File: src/rtl/hack_alu_pkg.sv
// Shared definitions for the extended Hack ALU and the shift-and-add multiply sequencer.
package hack_alu_pkg;

   localparam int ALU_INSTR_W = 9;

   localparam logic [ALU_INSTR_W-1:0] ALU_INSTR_ADD   = 9'b11_0_000010;
   localparam logic [ALU_INSTR_W-1:0] ALU_INSTR_SHL_X = 9'b01_0_110000;
   localparam logic [ALU_INSTR_W-1:0] ALU_INSTR_SHR_Y = 9'b01_0_000000;

   typedef enum logic [2:0] {
      ST_IDLE = 3'd0,
      ST_ADD  = 3'd1,
      ST_SHL  = 3'd2,
      ST_SHR  = 3'd3,
      ST_DONE = 3'd4
   } mul_state_t;

endpackage

File: src/rtl/hack_mul_sequencer.sv
// Multi-cycle shift-and-add multiplier that borrows the shared Hack ALU, one instruction per cycle.
// Optional macro HACK_MUL_EARLY_EXIT_EN: finish as soon as the shifted multiplier reaches zero.
module hack_mul_sequencer
   import hack_alu_pkg::*;
#(
   parameter int WIDTH = 16,
   parameter int CNT_W = 4
) (
   input  logic                   clk,
   input  logic                   reset,
   input  logic                   start,
   input  logic                   abort,
   input  logic [WIDTH-1:0]       a,
   input  logic [WIDTH-1:0]       b,
   output logic                   busy,
   output logic                   done,
   output logic [WIDTH-1:0]       product,
   output logic [WIDTH-1:0]       alu_x,
   output logic [WIDTH-1:0]       alu_y,
   output logic [ALU_INSTR_W-1:0] alu_instruction,
   input  logic [WIDTH-1:0]       alu_out,
   input  logic                   alu_zr
);

   mul_state_t       state_q, state_d;
   logic [WIDTH-1:0] acc_q, acc_d;
   logic [WIDTH-1:0] mcand_q, mcand_d;
   logic [WIDTH-1:0] mult_q, mult_d;
   logic [CNT_W-1:0] count_q, count_d;
   logic [WIDTH-1:0] product_q, product_d;
   logic             busy_q, busy_d;
   logic             done_q, done_d;
   logic             early_exit;

`ifdef HACK_MUL_EARLY_EXIT_EN
   assign early_exit = alu_zr;
`else
   assign early_exit = alu_zr & 1'b0;
`endif

   always_comb begin
      state_d   = state_q;
      acc_d     = acc_q;
      mcand_d   = mcand_q;
      mult_d    = mult_q;
      count_d   = count_q;
      product_d = product_q;
      if (abort) begin
         state_d = ST_IDLE;
      end else begin
         case (state_q)
            ST_IDLE: begin
               if (start) begin
                  mcand_d = a;
                  mult_d  = b;
                  acc_d   = '0;
                  count_d = '0;
                  state_d = b[0] ? ST_ADD : ST_SHL;
               end
            end
            ST_ADD: begin
               acc_d   = alu_out;
               state_d = ST_SHL;
            end
            ST_SHL: begin
               mcand_d = alu_out;
               state_d = ST_SHR;
            end
            ST_SHR: begin
               mult_d  = alu_out;
               count_d = count_q + 1'b1;
               // acc is final here: the SHR step never touches it
               if (count_q == CNT_W'(WIDTH - 1) || early_exit) begin
                  state_d   = ST_DONE;
                  product_d = acc_q;
               end else begin
                  state_d = alu_out[0] ? ST_ADD : ST_SHL;
               end
            end
            ST_DONE: state_d = ST_IDLE;
            default: state_d = ST_IDLE;
         endcase
      end
      busy_d = (state_d == ST_ADD) || (state_d == ST_SHL) || (state_d == ST_SHR);
      done_d = (state_d == ST_DONE);
   end

   always_ff @(posedge clk or posedge reset) begin
      if (reset) begin
         state_q   <= ST_IDLE;
         acc_q     <= '0;
         mcand_q   <= '0;
         mult_q    <= '0;
         count_q   <= '0;
         product_q <= '0;
         busy_q    <= 1'b0;
         done_q    <= 1'b0;
      end else begin
         state_q   <= state_d;
         acc_q     <= acc_d;
         mcand_q   <= mcand_d;
         mult_q    <= mult_d;
         count_q   <= count_d;
         product_q <= product_d;
         busy_q    <= busy_d;
         done_q    <= done_d;
      end
   end

   // ALU drive depends only on registered state, never on start/a/b
   always_comb begin
      alu_x           = '0;
      alu_y           = '0;
      alu_instruction = ALU_INSTR_ADD;
      case (state_q)
         ST_ADD: begin
            alu_x           = acc_q;
            alu_y           = mcand_q;
            alu_instruction = ALU_INSTR_ADD;
         end
         ST_SHL: begin
            alu_x           = mcand_q;
            alu_instruction = ALU_INSTR_SHL_X;
         end
         ST_SHR: begin
            alu_y           = mult_q;
            alu_instruction = ALU_INSTR_SHR_Y;
         end
         default: begin
            alu_x           = '0;
            alu_y           = '0;
            alu_instruction = ALU_INSTR_ADD;
         end
      endcase
   end

   assign busy    = busy_q;
   assign done    = done_q;
   assign product = product_q;

endmodule

File: config.mk
export PLATFORM = asap7
export DESIGN_NAME = hack_mul_sequencer
export DESIGN_NICKNAME = d
export VERILOG_FILES = /design/src/rtl/hack_alu_pkg.sv /design/src/rtl/hack_mul_sequencer.sv
export SDC_FILE = /design/constraint.sdc
export NUM_CORES = 1
export LEC_CHECK = 0
export BUFFER_PORTS_ARGS = -buffer_cell BUFx2_ASAP7_75t_R
export CORE_MARGIN = 1.5
export CORE_UTILIZATION = 45
export CORNER = WC
export DETAILED_ROUTE_END_ITERATION = 7
export PLACE_DENSITY = 0.76
export SLEW_MARGIN = 20
export SYNTH_ARGS = -nofsm -noshare
export SYNTH_HDL_FRONTEND = slang
export SYNTH_SLANG_ARGS = --single-unit
File: constraint.sdc
# times in ps, capacitances in fF
create_clock -name clk -period 590 [get_ports clk]
set_clock_uncertainty 15 [all_clocks]
set_input_delay 118 -clock clk [delete_from_list [all_inputs] [get_ports clk]]
set_output_delay 118 -clock clk [all_outputs]
set_load 5 [all_outputs]
Yosys cells after proc, flatten, opt, wreduce, memory -nomap -nowiden
Index checks and enable logic that the tools add are counted.

storage, ports and cells
  bits in writable memories = 0
  flip-flop bits (word level) = 73
  input port bits = 53
  memory bits (read-only) = 0
  output and inout bits = 59
  bits in latches = 0
  memories = 0

cells by class
  multipliers = 0
  shift operators = 0
  div/mod/pow operators = 0
  reduce and logical (&&, ||, !) cells = 10
  magnitude comparators = 0
  bitwise operators = 1
  mux-type cells = 17
  equality and inequality tests = 9
  $add $sub $neg = 1

operator list
  operator               count
  $pmux W16 S2           5
  $mux W16               3
  $pmux W9 S2            1
  $eq A3 B2 Y1 const B   4
  $pmux W3 S4            1
  $reduce_and A3 Y1      4
  $mux W3                3
  $pmux W4 S2            1
  $eq A3 B1 Y1 const B   2
  $reduce_bool A2 Y1     3
  $add A4 B1 Y4 const B  1
  $eq A4 B4 Y1 const B   1
  $mux W2                2
  $mux W4                1
  $eq A3 B3 Y1 const B   1
  $logic_not A3 Y1       1
  $logic_or A1 B1 Y1     2
  $ne A2 B2 Y1 const B   1
  $not A1 Y1             1

Longest topological paths before layout
  word-level depth = 7
  depth in mapped cells = 7
  mapped depth without buffers = 4

Worst setup path before layout
No wires, ideal clock.

  kind = register -> output
  start = reg state_q[0]
  end = out alu_instruction[5]
  stages on the path, launching flop included = 8
  slack = 0.9 ps
  path buffers = 4
  arrival time = 456.1 ps
  required time = 457.0 ps
  cell sequence = DFFASRHQNx1 INVx1 OR3x1 BUFx2 BUFx3 BUFx4f INVx1 BUFx2

on the way
  longest elaborated chain between the ends = 2
  elaborated cells on any way between the ends = 3
  those cells by class = 2 x eq/ne; 1 x mux

RTL lines
  element                 line                       RTL
  from (decl)             hack_mul_sequencer.sv:25   mul_state_t state_q, state_d;
  from (signal assigned)  hack_mul_sequencer.sv:99   state_q <= state_d;
  $eq A3 B2 Y1            hack_mul_sequencer.sv:115  case (state_q)
  $pmux W9 S2 (*)         hack_mul_sequencer.sv:115
  to (decl)               hack_mul_sequencer.sv:20   output logic [ALU_INSTR_W-1:0] alu_instruction,

Every way passes the cells marked *; elsewhere a longest branch is shown, timed or not.

Worst setup path in the final report
  start = reg state_q[1]
  end = out alu_y[9]

on the way
  longest elaborated chain between the ends = 2
  elaborated cells on any way between the ends = 3
  those cells by class = 2 x eq/ne; 1 x mux

RTL lines
  element                                       line                       RTL
  $eq A3 B2 Y1 or $eq A3 B1 Y1 (tied branches)  hack_mul_sequencer.sv:115
  $pmux W16 S2 (*)                              hack_mul_sequencer.sv:115
  to (decl)                                     hack_mul_sequencer.sv:19   output logic [WIDTH-1:0] alu_y,

Marks and branches as above.

==> results_tabular.tex <==
\begin{tabular}{lr}
\hline
Metric & Value \\
\hline
\multicolumn{2}{l}{\textbf{Drt}} \\
\quad Routed wire length per instance & between 2 and 2.5 um \\
\quad Vias after detailed routing & 4758 \\
\quad Post-route DRC violation count & 0 \\
\quad Routed wl M4 & between 150 and 200 um \\
\quad Antenna violation net count after detailed routing & 0 \\
\quad Number of detailed-routing iterations run before antenna repair & 3 \\
\quad Number of vias per cell after detailed routing & 7.00 \\
\quad Detailed Route Iter0 Violations & 97 \\
\quad Wire length reported by the detailed router & $\sim$1.5 mm \\
\quad M3 wirelength from detailed routing & around 720 um \\
\quad Routed length on M2 & 528 um \\
\multicolumn{2}{l}{\textbf{Synth}} \\
\quad Post-synthesis instance total & 430 \\
\quad Mapped Avg Cell Area & 0.141 um2 \\
\quad Fraction of synthesis flops using an asynchronous set or reset pin & between 90\% and 100\% \\
\quad Post-synthesis sequential element count & just over 70 \\
\quad Post-synthesis instance area & 60.4 um2 \\
\quad Part of the Yosys area used for sequential elements & between 40\% and 50\% \\
\quad Count of yosys warnings during synthesis & 1 \\
\quad Flip-flop cell with the highest count after synthesis & DFFASRHQNx1\_ASAP7\_75t\_R \\
\quad Library cells used by synthesis & 29 \\
\multicolumn{2}{l}{\textbf{STA}} \\
\quad Max Freq & 1.73 GHz \\
\quad Setup ws final & between 10 and 15 ps \\
\quad Final count of negative-setup-slack endpoints & 0 \\
\quad Worst slew pin tran & 217 ps \\
\quad Fin crit period & 578 ps \\
\quad Max Slew Vio Count & 0 \\
\quad Rel. slew slack & between 30\% and 40\% \\
\quad Setup TNS Final & 0 ps \\
\quad Final number of hold-violating endpoints & 0 \\
\quad Final Cycle Share & a little over nine tenths \\
\multicolumn{2}{l}{\textbf{Final layout}} \\
\quad Share of layout cells above drive strength 1 & between 30 and 40\% \\
\quad \# diodes & 0 \\
\quad Signed area change from the synthesized netlist to the final layout & 21.0\% \\
\quad Number of nets at the end of the flow & about 650 \\
\quad Non-Filler Instances & between 600 and 700 \\
\quad Final cell utilization of the core & 55.8\% \\
\multicolumn{2}{l}{\textbf{Floorplanning}} \\
\quad Die height & around 15 um \\
\quad Row count & 42 \\
\quad Die Span X & around 15 um \\
\quad Starting utilization of the core area & roughly 46\% \\
\quad Die Area & $\sim$210 um2 \\
\quad Top-level port count & approximately 110 \\
\quad Placeable core area & about 130 um2 \\
\multicolumn{2}{l}{\textbf{Power and ir drop}} \\
\quad Total power of the final layout & $\sim$340 uW \\
\quad Total power per unit cell area & $\sim$4700 nW/um2 \\
\quad Leakage power figure & 0.698 uW \\
\quad Worst IR Drop VDD & 0.00156 V \\
\multicolumn{2}{l}{\textbf{Placement}} \\
\quad IO Port Bufs & approximately 110 \\
\quad Placed wire-length estimate & between 1 and 1.5 mm \\
\quad Weighted congestion at the end of routability-driven global placement & around 0.54 \\
\quad Post-placement worst setup slack & 80.8 ps \\
\quad Post-placement cell count & between 600 and 700 \\
\multicolumn{2}{l}{\textbf{Setup path}} \\
\quad Largest incremental delay on the critical path & around 100 ps \\
\quad Crit Path Max Fanout & 27 \\
\quad Crit Path Class & reg -> out \\
\quad Crit-path cells & BUFx3 > OR3x1 > BUFx6f > OAI22x1 > BUFx2 \\
\quad Capturing element type of the critical path & output port \\
\quad Startpoint class of the critical path & flip-flop \\
\quad Critical path data arrival time & roughly 440 ps \\
\quad Data required time of the worst path & 457 ps \\
\quad Slowest CP cell & DFFASRHQNx1\_ASAP7\_75t\_R \\
\multicolumn{2}{l}{\textbf{Clocking}} \\
\quad Clock-pin slew on the worst setup and hold paths & roughly 34 ps \\
\quad H-Tree Depth & 3 \\
\quad Max Buffers Root-to-Sink & 2 \\
\quad Clock Latency Late Sink & $\sim$91 ps \\
\quad Library cell used as clock root buffer & BUFx4\_ASAP7\_75t\_R \\
\quad Num Clock Sinks & a little over 70 \\
\quad CTS tree & built \\
\quad Total clock buffers created by CTS & 9 \\
\multicolumn{2}{l}{\textbf{Global routing}} \\
\quad Wire length of the first global-routing pass & between 2 and 2.5 mm \\
\quad Grt total ovfl & 0 \\
\quad Vias in the first global route & roughly 4300 \\
\quad Pin count of the biggest net entering global routing & just over 40 \\
\quad Global-route total usage across every layer & 8.37\% \\
\multicolumn{2}{l}{\textbf{Status}} \\
\quad Status & finished, final reports clean \\
\multicolumn{2}{l}{\textbf{Run}} \\
\quad Max-cap violations & 0 \\
\multicolumn{2}{l}{\textbf{Hold path}} \\
\quad Hold/Removal Path Class & in -> reg \\
\hline
\end{tabular}
==> per-stage QoR <==
| stage | hold WS (ps) | instance area [um2] |
|---|---|---|
| 5_1_grt | 35.3 | 73.1 |
| 3_5_place_dp | 87.7 | 71.0 |
| 6_report | 42.9 | 73.1 |
| 3_3_place_gp | 87.9 | 71.0 |
| 4_1_cts | 40.7 | 72.9 |
| 2_1_floorplan | 83.4 | 63.7 |
==> final timing paths <==
kind	end	cells past startpoint	startpoint	slack, ps
max in group asynchronous	busy	3	reset	346
setup / recovery	alu_y[9]	5	state_q[1]	12
setup reg to reg	mcand_q[3]	5	done	49
hold / removal	acc_q[15]	2	alu_out[15]	43
hold reg to reg	product[13]	2	product[13]	87
min in group asynchronous	product[8]	2	reset	44
==> critical path, delay by kind of cell (launching register included) <==
family	cells	cell delay, ps
buf+inv	3	150
flops	1	105
simple gates	1	54
compound gates	1	33
==> metal layers <==
metal	vias to the layer above	part of all wire, %	track usage, %
M7	-	0	0
M6	0	0	0
M5	0	4.1	2.92
M4	61	11	2.46
M3	363	49	16.4
M2	2602	36	19.3
M1	1732	-	-
==> logic make-up (layout without fill, tap and decap cells) <==
kind of cell	after synthesis	after routing	synth area share (%)
and+or+nand+nor	89	89	14.1
AOI/OAI and AO/OA	160	160	29.5
DFF	72	72	45.2
buffers and inverters	107	198	11.1
other	2	77	0.145
==> where the power goes <==
part,internal (uW),switching [uW],leakage [uW]
Combinational,53.9,65.9,0.496
Clock,38.1,38.3,0.0288
Sequential,122,21.4,0.173
Total,214,126,0.698
==> sequential cells by signal, summed over array words and instances (netlist names) <==
signal / count
mcand_q: 16
state_q: 2
acc_q: 16
done: 1
product: 16
count_q: 4
busy: 1
mult_q: 16
==> final cells by class <==
cell class / count / area, um2
well taps: 84 / 2.45
inverters: 61 / 2.73
clock buffers: 12 / 1.50
clock inverters: 2 / 0.146
fillers: 714 / 57.9
flip-flops and latches: 72 / 27.3
multi-input cells: 249 / 26.3
repair buffers: 123 / 9.32
tie cells: 77 / 3.37
==> Yosys cell counts, types with 3 or more instances <==
| cell type | count | share of area [%] |
|---|---|---|
| OA21x2_ASAP7_75t_R | 51 | 8.6 |
| OR4x1_ASAP7_75t_R | 5 | 0.84 |
| NAND2x1_ASAP7_75t_R | 37 | 5.4 |
| BUFx3_ASAP7_75t_R | 9 | 1.3 |
| INVx1_ASAP7_75t_R | 60 | 4.3 |
| OAI22x1_ASAP7_75t_R | 34 | 8.2 |
| NOR2x1_ASAP7_75t_R | 3 | 0.43 |
| BUFx2_ASAP7_75t_R | 32 | 3.9 |
| AND4x1_ASAP7_75t_R | 32 | 5.4 |
| AO21x1_ASAP7_75t_R | 52 | 7.5 |
| OR2x2_ASAP7_75t_R | 4 | 0.58 |
| AND3x1_ASAP7_75t_R | 3 | 0.43 |
| DFFASRHQNx1_ASAP7_75t_R | 72 | 45 |
| AO22x1_ASAP7_75t_R | 16 | 3.5 |
==> cells in the final DEF, fill, tap and decap left out, types with 3 or more instances in the layout <==
cell type	synthesis	routed
BUFx2_ASAP7_75t_R	32	115
TIEHIx1_ASAP7_75t_R	1	73
DFFASRHQNx1_ASAP7_75t_R	72	72
INVx1_ASAP7_75t_R	60	58
AO21x1_ASAP7_75t_R	52	52
OA21x2_ASAP7_75t_R	51	51
NAND2x1_ASAP7_75t_R	37	37
OAI22x1_ASAP7_75t_R	34	34
AND4x1_ASAP7_75t_R	32	32
AO22x1_ASAP7_75t_R	16	16
BUFx4_ASAP7_75t_R	0	9
OR4x1_ASAP7_75t_R	5	5
OR2x2_ASAP7_75t_R	4	4
TIELOx1_ASAP7_75t_R	1	4
NOR2x1_ASAP7_75t_R	3	3
AND3x1_ASAP7_75t_R	3	3
INVx3_ASAP7_75t_R	0	3
BUFx6f_ASAP7_75t_R	2	3
BUFx3_ASAP7_75t_R	9	3
==> timing repair <==
action	in CTS	in global routing
setup buffers	3	1
hold buffers	0	0
endpoints found under the setup margin	21	34
cloned	0	0
hold endpoints to repair	0	0
gates resized for setup	2	6
(Power assumes the default switching activity.)
